### config.mk
export PLATFORM = ihp-sg13g2
export DESIGN_NAME = lane_merge_serializer
export DESIGN_NICKNAME = d
export VERILOG_FILES = /design/src/rtl/lane_merge_serializer.sv
export SDC_FILE = /design/constraint.sdc
export NUM_CORES = 1
export LEC_CHECK = 0
export ABC_AREA = 1
export BUFFER_PORTS_ARGS = -buffer_cell sg13g2_buf_4
export CORE_MARGIN = 22
export CORE_UTILIZATION = 38
export DETAILED_ROUTE_END_ITERATION = 8
export PLACE_DENSITY = 0.66
export SLEW_MARGIN = 20
export SYNTH_ARGS = -nofsm -noshare
export SYNTH_HDL_FRONTEND = slang
export SYNTH_SLANG_ARGS = --single-unit
export TNS_END_PERCENT = 30
### constraint.sdc
create_clock -name clk -period 2.2 [get_ports clk]
set_input_delay 0.44 -clock clk [delete_from_list [all_inputs] [get_ports clk]]
set_output_delay 0.44 -clock clk [all_outputs]
set_load 0.01 [all_outputs]
### src/rtl/lane_merge_serializer.sv
// lane_merge_serializer
// Captures a set of NUM_LANES parallel lane words and emits them one per
// cycle in ascending lane order over a valid/ready output port. The last
// lane of a set can overlap with the accept of the next set, so a continuous
// producer sees no bubble. Optionally skips lanes whose valid bit is clear.
module lane_merge_serializer #(
  parameter int NUM_LANES    = 4,
  parameter int DATA_W       = 8,
  parameter int SKIP_INVALID = 1
) (
  input  logic                          clk,
  input  logic                          reset,
  input  logic [NUM_LANES*DATA_W-1:0]   in_data,
  input  logic [NUM_LANES-1:0]          in_lane_valid,
  input  logic                          in_load,
  output logic                          in_ready,
  output logic [DATA_W-1:0]             out_data,
  output logic                          out_vbit,
  output logic [$clog2(NUM_LANES)-1:0]  out_lane,
  output logic                          out_valid,
  input  logic                          out_ready,
  output logic                          overflow
);

  localparam int PTR_W = $clog2(NUM_LANES);

  typedef enum logic {
    IDLE = 1'b0,
    SEND = 1'b1
  } state_t;

  // Registered state
  state_t                         state_q, state_d;
  logic [NUM_LANES-1:0]           mask_q, mask_d;
  logic [NUM_LANES*DATA_W-1:0]    data_q, data_d;
  logic [NUM_LANES-1:0]           vbit_q, vbit_d;
  logic [PTR_W-1:0]               ptr_q, ptr_d;
  logic                           ovf_q;

  // Combinational helpers
  logic [NUM_LANES-1:0]           ptr_onehot;
  logic [NUM_LANES-1:0]           rest_mask;
  logic [NUM_LANES-1:0]           new_mask;
  logic                           is_last;
  logic                           accept;

  // Index of the lowest set bit; zero for an empty mask.
  function automatic logic [PTR_W-1:0] lowest_lane(input logic [NUM_LANES-1:0] m);
    logic [PTR_W-1:0] idx;
    idx = '0;
    for (int i = NUM_LANES - 1; i >= 0; i--) begin
      if (m[i]) idx = PTR_W'(i);
    end
    return idx;
  endfunction

  // Pending lanes left after the current pointer lane is emitted. Bits below
  // the pointer are already clear, so the remaining lowest bit is the next lane.
  assign ptr_onehot = {{(NUM_LANES-1){1'b0}}, 1'b1} << ptr_q;
  assign rest_mask  = mask_q & ~ptr_onehot;
  assign is_last    = (rest_mask == '0);

  // With skipping disabled every lane is emitted, carrying its valid bit.
  assign new_mask = (SKIP_INVALID != 0) ? in_lane_valid : {NUM_LANES{1'b1}};

  // The only input-to-output combinational path: the last word being consumed
  // frees the holding registers for a new set in the same cycle.
  assign in_ready = (state_q == IDLE) || (is_last && out_ready);
  assign accept   = in_load && in_ready;

  // Outputs are selected purely from registered state.
  assign out_valid = (state_q == SEND);
  assign out_data  = data_q[ptr_q*DATA_W +: DATA_W];
  assign out_vbit  = vbit_q[ptr_q];
  assign out_lane  = ptr_q;
  assign overflow  = ovf_q;

  // Next-state logic: capture a new set on accept, otherwise step through lanes.
  always_comb begin
    // NOTE: every variable gets its hold value first so no path leaves it
    // unassigned; that is what keeps this block from inferring latches.
    state_d = state_q;
    mask_d  = mask_q;
    data_d  = data_q;
    vbit_d  = vbit_q;
    ptr_d   = ptr_q;

    if (accept) begin
      // In SEND an accept implies the last word is being consumed right now.
      data_d  = in_data;
      vbit_d  = in_lane_valid;
      mask_d  = new_mask;
      ptr_d   = lowest_lane(new_mask);
      state_d = (new_mask != '0) ? SEND : IDLE;
    end else if (state_q == SEND && out_ready) begin
      if (is_last) begin
        mask_d  = '0;
        ptr_d   = '0;
        state_d = IDLE;
      end else begin
        mask_d  = rest_mask;
        ptr_d   = lowest_lane(rest_mask);
      end
    end
  end

  // State register for the FSM, mask, pointer and holding registers.
  always_ff @(posedge clk or posedge reset) begin
    if (reset) begin
      // NOTE: the held lane data is cleared on reset so out_data reads zero
      // while idle; it is a handful of flops, not a RAM, so this is cheap.
      state_q <= IDLE;
      mask_q  <= '0;
      data_q  <= '0;
      vbit_q  <= '0;
      ptr_q   <= '0;
    end else begin
      // NOTE: sequential state uses non-blocking assignments so every flop
      // samples the pre-edge values regardless of statement order.
      state_q <= state_d;
      mask_q  <= mask_d;
      data_q  <= data_d;
      vbit_q  <= vbit_d;
      ptr_q   <= ptr_d;
    end
  end

  // Sticky overflow: an offer made while not ready is dropped and flagged.
  always_ff @(posedge clk or posedge reset) begin
    if (reset) begin
      ovf_q <= 1'b0;
    end else if (in_load && !in_ready) begin
      ovf_q <= 1'b1;
    end
  end

endmodule

---- After elaboration in Yosys (flattened, before gate mapping) ----
Index checks and enable logic that the tools add are counted.
W data, S select, Z words.
cells by class
  $lt $le $gt $ge ......................... 1
  shifts and indexed selects .............. 2
  mux-type cells .......................... 20
  bitwise logic cells ..................... 3
  reduce and logical (&&, ||, !) cells .... 11
operators by type and width
  operator               number
  $shiftx A32 B6 Y8      1
  $mux W2                11
  $mux W4                3
  $mux W1                5
  $and A4 B4 Y4          1
  $logic_and A1 B1 Y1    4
  $logic_not A4 Y1       1
  $not A4 Y4             1
  $reduce_bool A2 Y1     2
  $reduce_bool A4 Y1     1
  $shl A1 B2 Y4 const A  1
  $lt A2 B3 Y1 const B   1
  $bmux W1 S2            1
  $reduce_and A2 Y1      1
  $logic_not A1 Y1       1
  $logic_or A1 B1 Y1     1
  $not A1 Y1             1
storage, ports and cells
  flip-flop bits (word level) ............. 44
  input bits .............................. 40
  output and inout bits ................... 14
  word-level logic and storage cells ...... 43

---- Longest topological paths before layout ----
Gate-level depths: netlist of run 1.
  depth in word-level cells ............... 10
  gate-level depth with buffers ........... 12
  mapped depth without buffers ............ 12

---- Worst setup path before layout of run 1 ----
Ideal clock, no wire load.
  path kind ............................... reg2reg
  start point ............................. reg ptr_q[0], in the netlist out_lane[0]
  end point ............................... reg mask_q[0]
  setup time .............................. 130 ps
  arrival time ............................ 1,067 ps
  data required time ...................... 2,070 ps
  setup slack ............................. 1,003 ps
  cell stages (with the launch flop) ...... 12
  buffers on the path ..................... 1
  clock period less this slack ............ 1,197 ps
  cell sequence ........................... dfrbpq_1 > inv_2 > nor2_2 > nor2_2 > a21oi_2 > nand2_1 > nand2_2 > nand2_2 > buf_4 > a21oi_1 > nand2_1 > o21ai_1
between the ends
  longest elaborated chain between the ends .. 8
RTL lines
  element                                        line  text
  from (decl)                                    37    logic [PTR_W-1:0] ptr_q, ptr_d;
  from (signal assigned)                         124   ptr_q <= ptr_d;
  $shl A1 B2 Y4 *                                59    assign ptr_onehot = {{(NUM_LANES-1){1'b0}}, 1'b1} << ptr_q;
  $not A4 Y4 *                                   60    assign rest_mask = mask_q & ~ptr_onehot;
  $and A4 B4 Y4 *                                60
  $logic_not A4 Y1 *                             61    assign is_last = (rest_mask == '0);
  $logic_and A1 B1 Y1 *                          68    assign in_ready = (state_q == IDLE) || (is_last && out_ready);
  $logic_or A1 B1 Y1 *                           68
  named net in_ready                             16    output logic in_ready,
  $logic_and A1 B1 Y1 *                          69    assign accept = in_load && in_ready;
  $mux W4 or $reduce_bool A2 Y1 (tied branches)  -
  to (signal assigned)                           121   mask_q <= mask_d;
  to (decl)                                      34    logic [NUM_LANES-1:0] mask_q, mask_d;
The timed path passes the listed nets; every way through them passes the cells marked *. The select of a mux whose other input is x is not followed.
A chain may end at the register's enable or synchronous reset.

---- Final worst setup path of run 1 ----
  start point ............................. reg ptr_q[1], in the netlist out_lane[1]
  end point ............................... out out_data[6]
between the ends
  longest elaborated chain between the ends .. 1
RTL lines
  element            line  text
  $shiftx A32 B6 Y8  73    assign out_data = data_q[ptr_q*DATA_W +: DATA_W];
  to (decl)          17    output logic [DATA_W-1:0] out_data,
No other way between the ends.

==> results of run 1 <==
## worst max-delay path, delay by kind of cell (launching register included)
kind / cells / cell delay (ns)
simple gates: 2 / 0.17
buf+inv: 4 / 0.45
flops: 1 / 0.23
compound gates: 1 / 0.09
## routing by layer
layer   GRT usage (%)  vias to the layer above
Metal5              0                        -
Metal4              0                        0
Metal3          8.413                        8
Metal2          12.47                      699
Metal1              -                      828
## final cells by class
| cell class | count | area [um^2] | share of cell area (%) |
|---|---|---|---|
| flip-flops and latches | 44 | 2156 | 46.35 |
| multi-input cells | 118 | 1337 | 28.76 |
| repair buffers | 70 | 892.7 | 19.20 |
| clock buffers | 9 | 130.6 | 2.809 |
| inverters | 20 | 112.5 | 2.419 |
| clock inverters | 4 | 21.77 | 0.4682 |
## through the flow
step                std cells  hold WS [ns]  total power [mW]  cell area, um^2
floorplan                 186        0.2682             2.334             3663
global placement          252        0.2816             2.761             4498
detailed placement        252        0.2830             2.777             4498
CTS                       265        0.2954             3.115             4650
global route              265        0.3205             3.249             4650
finish                    265        0.2973             3.080             4650
## cell usage after synthesis (2+ instances only)
| cell | count |
|---|---|
| dfrbpq_1 | 44 |
| nand2_1 | 36 |
| mux2_1 | 32 |
| inv_1 | 18 |
| a22oi_1 | 16 |
| o21ai_1 | 10 |
| nand3_1 | 6 |
| a21oi_1 | 5 |
| buf_4 | 4 |
| inv_2 | 2 |
| nand2_2 | 2 |
| nand2b_1 | 2 |
| nand4_1 | 2 |
| nor2_1 | 2 |
| nor2_2 | 2 |
| nor2b_1 | 2 |
## sequential cells by signal (all words and copies together) (netlist names)
| name | flops |
|---|---|
| out_lane | 2 |
| data_q | 32 |
| overflow | 1 |
| vbit_q | 4 |
| out_valid | 1 |
| mask_q | 4 |
## cells by family (layout without fill, tap and decap cells)
group                  after synthesis  count (layout)  share of synthesized area [%]
buffers and inverters               24             103                          4.657
muxes                               32              32                          15.85
and+or+nand+nor                     54              54                          11.79
DFF                                 44              44                          58.85
AOI/OAI and AO/OA                   32              32                          8.851
## power by group through the flow
stage	sequential [mW]	clock (mW)	combinational [mW]
2_1_floorplan	1.72	0	0.614
3_3_place_gp	1.76	0	1.01
6_report	1.74	0.333	1.01
4_1_cts	1.75	0.340	1.03
3_5_place_dp	1.76	0	1.02
5_1_grt	1.77	0.368	1.11
## worst min path at each step
| stage | from | to | slack [ns] | depth (start not counted) |
|---|---|---|---|---|
| after floorplan | vbit_q[0] | vbit_q[0] | 0.27 | 2 |
| after global placement | vbit_q[0] | vbit_q[0] | 0.28 | 2 |
| after detailed placement | overflow | overflow | 0.28 | 2 |
| after CTS | vbit_q[0] | vbit_q[0] | 0.30 | 2 |
| after global routing | vbit_q[2] | vbit_q[2] | 0.32 | 2 |
| final | vbit_q[0] | vbit_q[0] | 0.30 | 2 |
==> results.toml, run 1 <==
[clock_network]
holdBufCountCts = 0
root_buffer = "buf_4"
cts_tree = "built"
clk_path_buf_depth = 2
h-tree-depth = 3
post-cts-setup-buffers = 0
ctsResizeCount = 0
cts.clk_slew.worst_paths_ns = 0.04
cts.sinks = 44
clk_latency_ns = 0.23
numCtsBuffers = 9

[pwr]
p_comb_share_pct = 32.7
switching_power_uw = 770.0
internal_power_mw = 2.310
p_seq_share_pct = 56.5
swShare_pct = 25.00
peakVddDrop_mv = 6.410
powerDensity_nw_per_um2 = 662.3
power_frac_clock_pct = 10.8
leakagePower_nw = 317.8

[cells_and_area]
layout_commonest_cell = "buf_4"
fill_cells = 540
utilization_pct = 50.25
layout-drive-gt1-share_pct = 26.04
antenna_cells = 0
mostFrequentLayoutCells = "buf_4 (62), dfrbpq_1 (44), nand2_1 (36), mux2_1 (32), inv_1 (22)"
nets = 303
areaGrowthSynthToFinish_pct = 26.94

[die]
dieArea_um2 = 20220
coreArea_um2 = 9253
row_count = 25
initial_core_util_pct = 39.59
io-pin-count = 54
die_width_um = 142.2
num_tap_cells = 0
die_y_um = 142.2

[drt]
drc = 0
wire_per_inst_um = 27.43
metal2_length_mm = 3.720
routed-wl-metal4_um = 55
drt-total-wl_mm = 7.268
drtIter0Drc = 62
drt_pass1_iterations = 4
metal3_wirelength_mm = 3.492
vias_per_cell = 5.792
routed.top_layer = "Metal4"
vias = 1535
antenna_left = 0

[placement]
place.detailed.hpwl_mm = 5.820
dp_worst_setup_slack_ns = 0.5923
routabilityCongestion = 0.5107
portBuffers = 53

[yosys]
yosys.area.top_type = "dfrbpq_1"
synth.area.top_cells = "dfrbpq_1 (59%), mux2_1 (16%), nand2_1 (7.1%), a22oi_1 (4.7%), inv_1 (2.7%)"
synth_cells = 186
ys.warnings.count = 1
ys_types = 17
synth-seq-cells = 44
synth_ff_type = "dfrbpq_1"
synthesis.area_um2 = 3663
seq_area_frac_synth_pct = 58.85
synth_top_area_share_pct = 58.85
syn_nets = 226
avgSynthCellArea_um2 = 19.70

[status]
status = "complete, no violations"

[worst_setup_path]
critPathLaunchType = "flip-flop"
crit-reg2reg-capture = "data_q[9]"
max_stage_delay_ns = 0.23
critical_path_arrival_ns = 1.16
critical_path.reg2reg.startpoint = "out_lane[1]"
endpoint = "out_data[6]"
required_ns = 1.76
reg2reg_depth = 10
crit_type = "flip-flop to primary output"
rrSetupSlack_ns = 0.65
slowest_stage = "dfrbpq_1"
crit_path_cell_trace = "inv_1 > nand2_1 > inv_1 > buf_1 > a22oi_1 > nand2_1 > buf_4"
startpoint = "out_lane[1]"
endpoint_kind = "primary output"
crit_fanout = 6

[timing]
worst_slack_ns = 0.5993
skew_ns = 0.005210
drv_slew = 0
tns_ns = 0
period_share_pct = 72.76
worstMarginPinSlew_ns = 0.2553
max_freq_mhz = 624.7
drv_fanout = 0
hold_viol_final = 0
fin_crit_ns = 1.601
rsz0062_at_grt = "no"
finalSetupViolCount = 0
relSlewSlack_pct = 89.82

[global_routing]
track_usage_pct = 5.100
grt_max_degree = 9
grt_pass1_wl_mm = 10.97
antenna_found_initial = 0
grt-ovfl-total = 0
grt_pass1_vias = 1710

[hold_path]
hold_class = "flip-flop to flip-flop"

[run]
cap_violations = 0
Note: power is estimated with default switching activity, not from simulation.
==> run 2: changes to the inputs <==
==> constraint.sdc (replaced) <==
create_clock -name clk -period 1.7 [get_ports clk]
set_input_delay 0.34 -clock clk [delete_from_list [all_inputs] [get_ports clk]]
set_output_delay 0.34 -clock clk [all_outputs]
set_load 0.01 [all_outputs]
==> run 2 against run 1 <==
Die area unchanged; clock-buffer cell count unchanged; via count up 1.2%; core utilization up 0.43 points; critical path type unchanged; critical endpoint is now out_data[2].
==> results.toml, run 2 (synthesis gave the netlist of run 1 again) <==
[die]
initial_core_util_pct = 39.59
die_y_um = 142.2
io-pin-count = 54
die_width_um = 142.2
row_count = 25
coreArea_um2 = 9253
num_tap_cells = 0
dieArea_um2 = 20220

[drt]
drt-total-wl_mm = 7.240
vias = 1553
drc = 0
drtIter0Drc = 88
wire_per_inst_um = 27.01
antenna_left = 0
vias_per_cell = 5.795
drt_pass1_iterations = 4

[hold_path]
hold_class = "input pin to flip-flop"
hold_start = "in_data[4]"
hold_end = "data_q[4]"
hold_depth = 2

[worst_setup_path]
crit_fanout = 7
crit_family = "buffers and inverters"
required_ns = 1.36
critPathLaunchType = "flip-flop"
critical_path_arrival_ns = 1.16
worst-path-buf-inv = 4
reg2reg_depth = 10
max_stage_delay_ns = 0.23
crit_type = "flip-flop to primary output"
rrSetupSlack_ns = 0.33
crit-reg2reg-capture = "data_q[0]"
crit_path_cell_trace = "inv_2 > nand2_1 > inv_1 > buf_1 > a22oi_1 > nand3_1 > buf_4"
slowest_stage = "dfrbpq_1"
endpoint_kind = "primary output"
critical_path.reg2reg.startpoint = "out_lane[0]"

[run]
cap_violations = 0

[timing]
skew_ns = 0.003342
finalSetupViolCount = 0
drv_slew = 0
worst_slack_ns = 0.2034
rsz0062_at_grt = "no"
hold_viol_final = 0
finalHoldWorstSlack_ns = 0.2958
max_freq_mhz = 668.2
tns_ns = 0
relSlewSlack_pct = 90.44
period_share_pct = 88.03
drv_fanout = 0
worstMarginPinSlew_ns = 0.2396
fin_crit_ns = 1.497

[cells_and_area]
layout-drive-gt1-share_pct = 26.49
areaGrowthSynthToFinish_pct = 28.03
largest-register = "data_q"
fill_cells = 541
antenna_cells = 0
largest_register_ffs = 32
nets = 306
largest_registers = "data_q (32), mask_q (4), vbit_q (4)"
mostFrequentLayoutCells = "buf_4 (62), dfrbpq_1 (44), nand2_1 (36), mux2_1 (32), inv_1 (22)"
layout_commonest_cell = "buf_4"
final_cells = 268
utilization_pct = 50.69

[global_routing]
antenna_found_initial = 0
track_usage_pct = 5.136
grt_pass1_wl_mm = 11.03
grt_max_degree = 9
grt-ovfl-total = 0
grt_pass1_vias = 1717

[clock_network]
h-tree-depth = 3
post-cts-setup-buffers = 0
clk_latency_ns = 0.23
cts.clk_slew.worst_paths_ns = 0.05
numCtsBuffers = 9
holdBufCountCts = 0
cts_tree = "built"
clk_path_buf_depth = 2
cts.sinks = 44
ctsResizeCount = 0
root_buffer = "buf_4"

[placement]
dp.cells = 255
routabilityCongestion = 0.5142
portBuffers = 53
place.detailed.hpwl_mm = 5.858
dp_worst_setup_slack_ns = 0.3565

[pwr]
powerDensity_nw_per_um2 = 851.3
peakVddDrop_mv = 6.860
leakagePower_nw = 314.3

[status]
status = "complete, no violations"
-- run 2: cell count changes in the layout (fill, tap and decap cells not counted) --
cell   change
buf_1      +1
buf_2      +1
buf_8      +1
-- run 2: worst max path at each step --
stage	startpoint	to	slack, ns	cells after the start
5_1_grt	out_lane[0]	out_data[2]	0.08	7
3_5_place_dp	out_lane[0]	data_q[16]	0.36	10
3_3_place_gp	out_lane[0]	data_q[26]	0.36	10
2_1_floorplan	reset	data_q[0]	0.38	1
6_report	out_lane[0]	out_data[2]	0.20	7
4_1_cts	out_lane[0]	out_data[2]	0.17	7
-- run 2: area by class of cell --
type	instances	area (um^2)	share of cell area (%)
sequential	44	2156	45.96
multi-input combinational	118	1337	28.51
clock inverter	4	21.77	0.4642
clock buffer	9	130.6	2.785
timing repair buffer	73	932.6	19.88
inverter	20	112.5	2.398
-- run 2: report_power, final --
| group | internal [mW] | switching [mW] | total [mW] |
|---|---|---|---|
| registers | 2.08 | 0.178 | 2.26 |
| logic | 0.719 | 0.584 | 1.30 |
| clock network | 0.201 | 0.229 | 0.431 |
| total | 3.00 | 0.991 | 3.99 |
-- run 2: stage by stage --
stage	power (mW)	cell area, um^2
after floorplan	3.020	3663
after global placement	3.589	4538
after detailed placement	3.602	4538
after CTS	4.042	4690
after global routing	4.226	4690
final	3.993	4690
-- run 2: worst reg2reg max path, stage by stage, from the launching register on --
cell	delay (ns)
dfrbpq_1	0.23
inv_2	0.06
nor2_2	0.10
nor2_2	0.07
a21oi_2	0.07
nand2_1	0.08
nand2_2	0.07
nand2_2	0.10
buf_8	0.11
buf_1	0.17
mux2_1	0.18
-- run 2: routing by layer --
| layer | vias up | GRT usage (%) | wire, um |
|---|---|---|---|
| Metal3 | 18 | 8.572 | 3331 |
| Metal1 | 835 | - | - |
| Metal5 | - | 0 | 0 |
| Metal4 | 0 | 0 | 79 |
| Metal2 | 700 | 12.42 | 3829 |
==> run 3: changes to the inputs <==
==> constraint.sdc (replaced) <==
create_clock -name clk -period 1.7 [get_ports clk]
set_input_delay 0.085 -clock clk [delete_from_list [all_inputs] [get_ports clk]]
set_output_delay 0.085 -clock clk [all_outputs]
set_load 0.01 [all_outputs]
==> run 3 against run 2 <==
Core utilization fell by 0.16 points; critical endpoint is now data_q[11]; routed wire length increased by 0.91%; clock-buffer cell count stayed put; clock skew is essentially flat; highest routed layer unchanged; clock power hardly changed; die area stayed put; sequential cell count stayed put.
==> results.toml, run 3 (synthesis gave the netlist of run 1 again) <==
[status]
status = "complete, no violations"

[drt]
drc = 0
drtIter0Drc = 76
vias_per_cell = 5.745
wire_per_inst_um = 27.36
vias = 1534
drt-total-wl_mm = 7.306
drt_pass1_iterations = 4
antenna_left = 0

[pwr]
internal_power_mw = 2.996
peakVddDrop_mv = 5.171
powerDensity_nw_per_um2 = 854.5
swShare_pct = 25.01
p_comb_share_pct = 32.7
switching_power_uw = 999.3
power_frac_clock_pct = 10.8
leakagePower_nw = 316.3
p_seq_share_pct = 56.5

[cells_and_area]
areaGrowthSynthToFinish_pct = 27.64
layout-drive-gt1-share_pct = 26.97
utilization_pct = 50.53
largest_registers = "data_q (32), mask_q (4), vbit_q (4)"
largest_register_ffs = 32
layout_commonest_cell = "buf_4"
mostFrequentLayoutCells = "buf_4 (63), dfrbpq_1 (44), nand2_1 (36), mux2_1 (32), inv_1 (22)"
nets = 305
antenna_cells = 0
final_cells = 267
largest-register = "data_q"

[timing]
max_freq_mhz = 700.4
tns_ns = 0
finalSetupViolCount = 0
period_share_pct = 83.99
fin_crit_ns = 1.428
relSlewSlack_pct = 90.67
rsz0062_at_grt = "no"
skew_ns = 0.003002
finalHoldWorstSlack_ns = 0.03684
hold_viol_final = 0
worstMarginPinSlew_ns = 0.2340
drv_fanout = 0
drv_slew = 0

[worst_setup_path]
critical_path.reg2reg.startpoint = "out_lane[0]"
critPathLaunchType = "flip-flop"
crit_type = "flip-flop to flip-flop"
endpoint = "data_q[11]"
critical_path_arrival_ns = 1.55
rrSetupSlack_ns = 0.27
crit_fanout = 8
endpoint_kind = "flip-flop"
startpoint = "out_lane[0]"
required_ns = 1.82
reg2reg_depth = 10
crit-reg2reg-capture = "data_q[11]"

[placement]
place.detailed.hpwl_mm = 5.848
routabilityCongestion = 0.5146
portBuffers = 53
dp.cells = 254

[die]
num_tap_cells = 0
die_width_um = 142.2
dieArea_um2 = 20220
io-pin-count = 54
row_count = 25
coreArea_um2 = 9253
die_y_um = 142.2
initial_core_util_pct = 39.59

[clock_network]
h-tree-depth = 3
holdBufCountCts = 0
clk_path_buf_depth = 2
numCtsBuffers = 9
ctsResizeCount = 0
cts.sinks = 44
cts_tree = "built"
post-cts-setup-buffers = 0
clk_latency_ns = 0.23
root_buffer = "buf_4"
cts.clk_slew.worst_paths_ns = 0.05

[global_routing]
track_usage_pct = 5.202
grt_max_degree = 9
antenna_found_initial = 0
grt_pass1_vias = 1746
grt-ovfl-total = 0
grt_pass1_wl_mm = 11.20

[hold_path]
hold_depth = 2
hold_class = "input pin to flip-flop"

[run]
cap_violations = 0
==> run 3: cell types whose count changed in the layout (fill, tap and decap cells not counted), sizes merged <==
cell | before | now
buf | 82 | 81
==> run 3: layer usage <==
layer,routed length [um],global-route usage [%]
Metal2,3917,13.08
Metal3,3357,8.307
Metal4,31,0
Metal5,0,0
==> run 3: cell type report <==
cell class,instances,area (um^2)
Clock buffer,9,130.6
Multi-Input combinational cell,118,1337
Inverter,20,112.5
Sequential cell,44,2156
Fill cell,525,4578
Clock inverter,4,21.77
Timing Repair Buffer,72,918.1
==> run 3: power groups by stage <==
stage	logic [mW]	clock network, mW	registers, mW
detailed placement	1.32	0	2.28
global placement	1.31	0	2.27
CTS	1.33	0.443	2.26
floorplan	0.795	0	2.23
global route	1.45	0.485	2.29
finish	1.31	0.433	2.26
==> run 3: worst max-delay path, stage by stage, from the launching register on <==
cell      delay, ns
dfrbpq_1       0.23
inv_2          0.06
nor2_2         0.11
nor2_2         0.07
a21oi_2        0.08
nand2_1        0.07
nand2_2        0.07
nand2_2        0.14
buf_2          0.17
buf_2          0.15
mux2_1         0.15
==> run 3: how the worst min path moves through the flow <==
| stage | start | slack (ns) | endpoint |
|---|---|---|---|
| after floorplan | in_lane_valid[1] | 0.20 | vbit_q[1] |
| after global placement | in_lane_valid[1] | 0.28 | vbit_q[1] |
| after detailed placement | in_data[2] | 0.28 | data_q[2] |
| after CTS | in_data[5] | 0.03 | data_q[5] |
| after global routing | in_data[20] | 0.01 | data_q[20] |
| final | in_data[5] | 0.04 | data_q[5] |
==> run 3: per-stage QoR <==
stage	power [mW]	instance area [um^2]	worst slack, ns
final	3.995	4676	0.2722
after global routing	4.226	4676	0.1207
after CTS	4.037	4676	0.2529
after detailed placement	3.597	4523	0.2734
after global placement	3.579	4523	0.3379
after floorplan	3.020	3663	0.5031
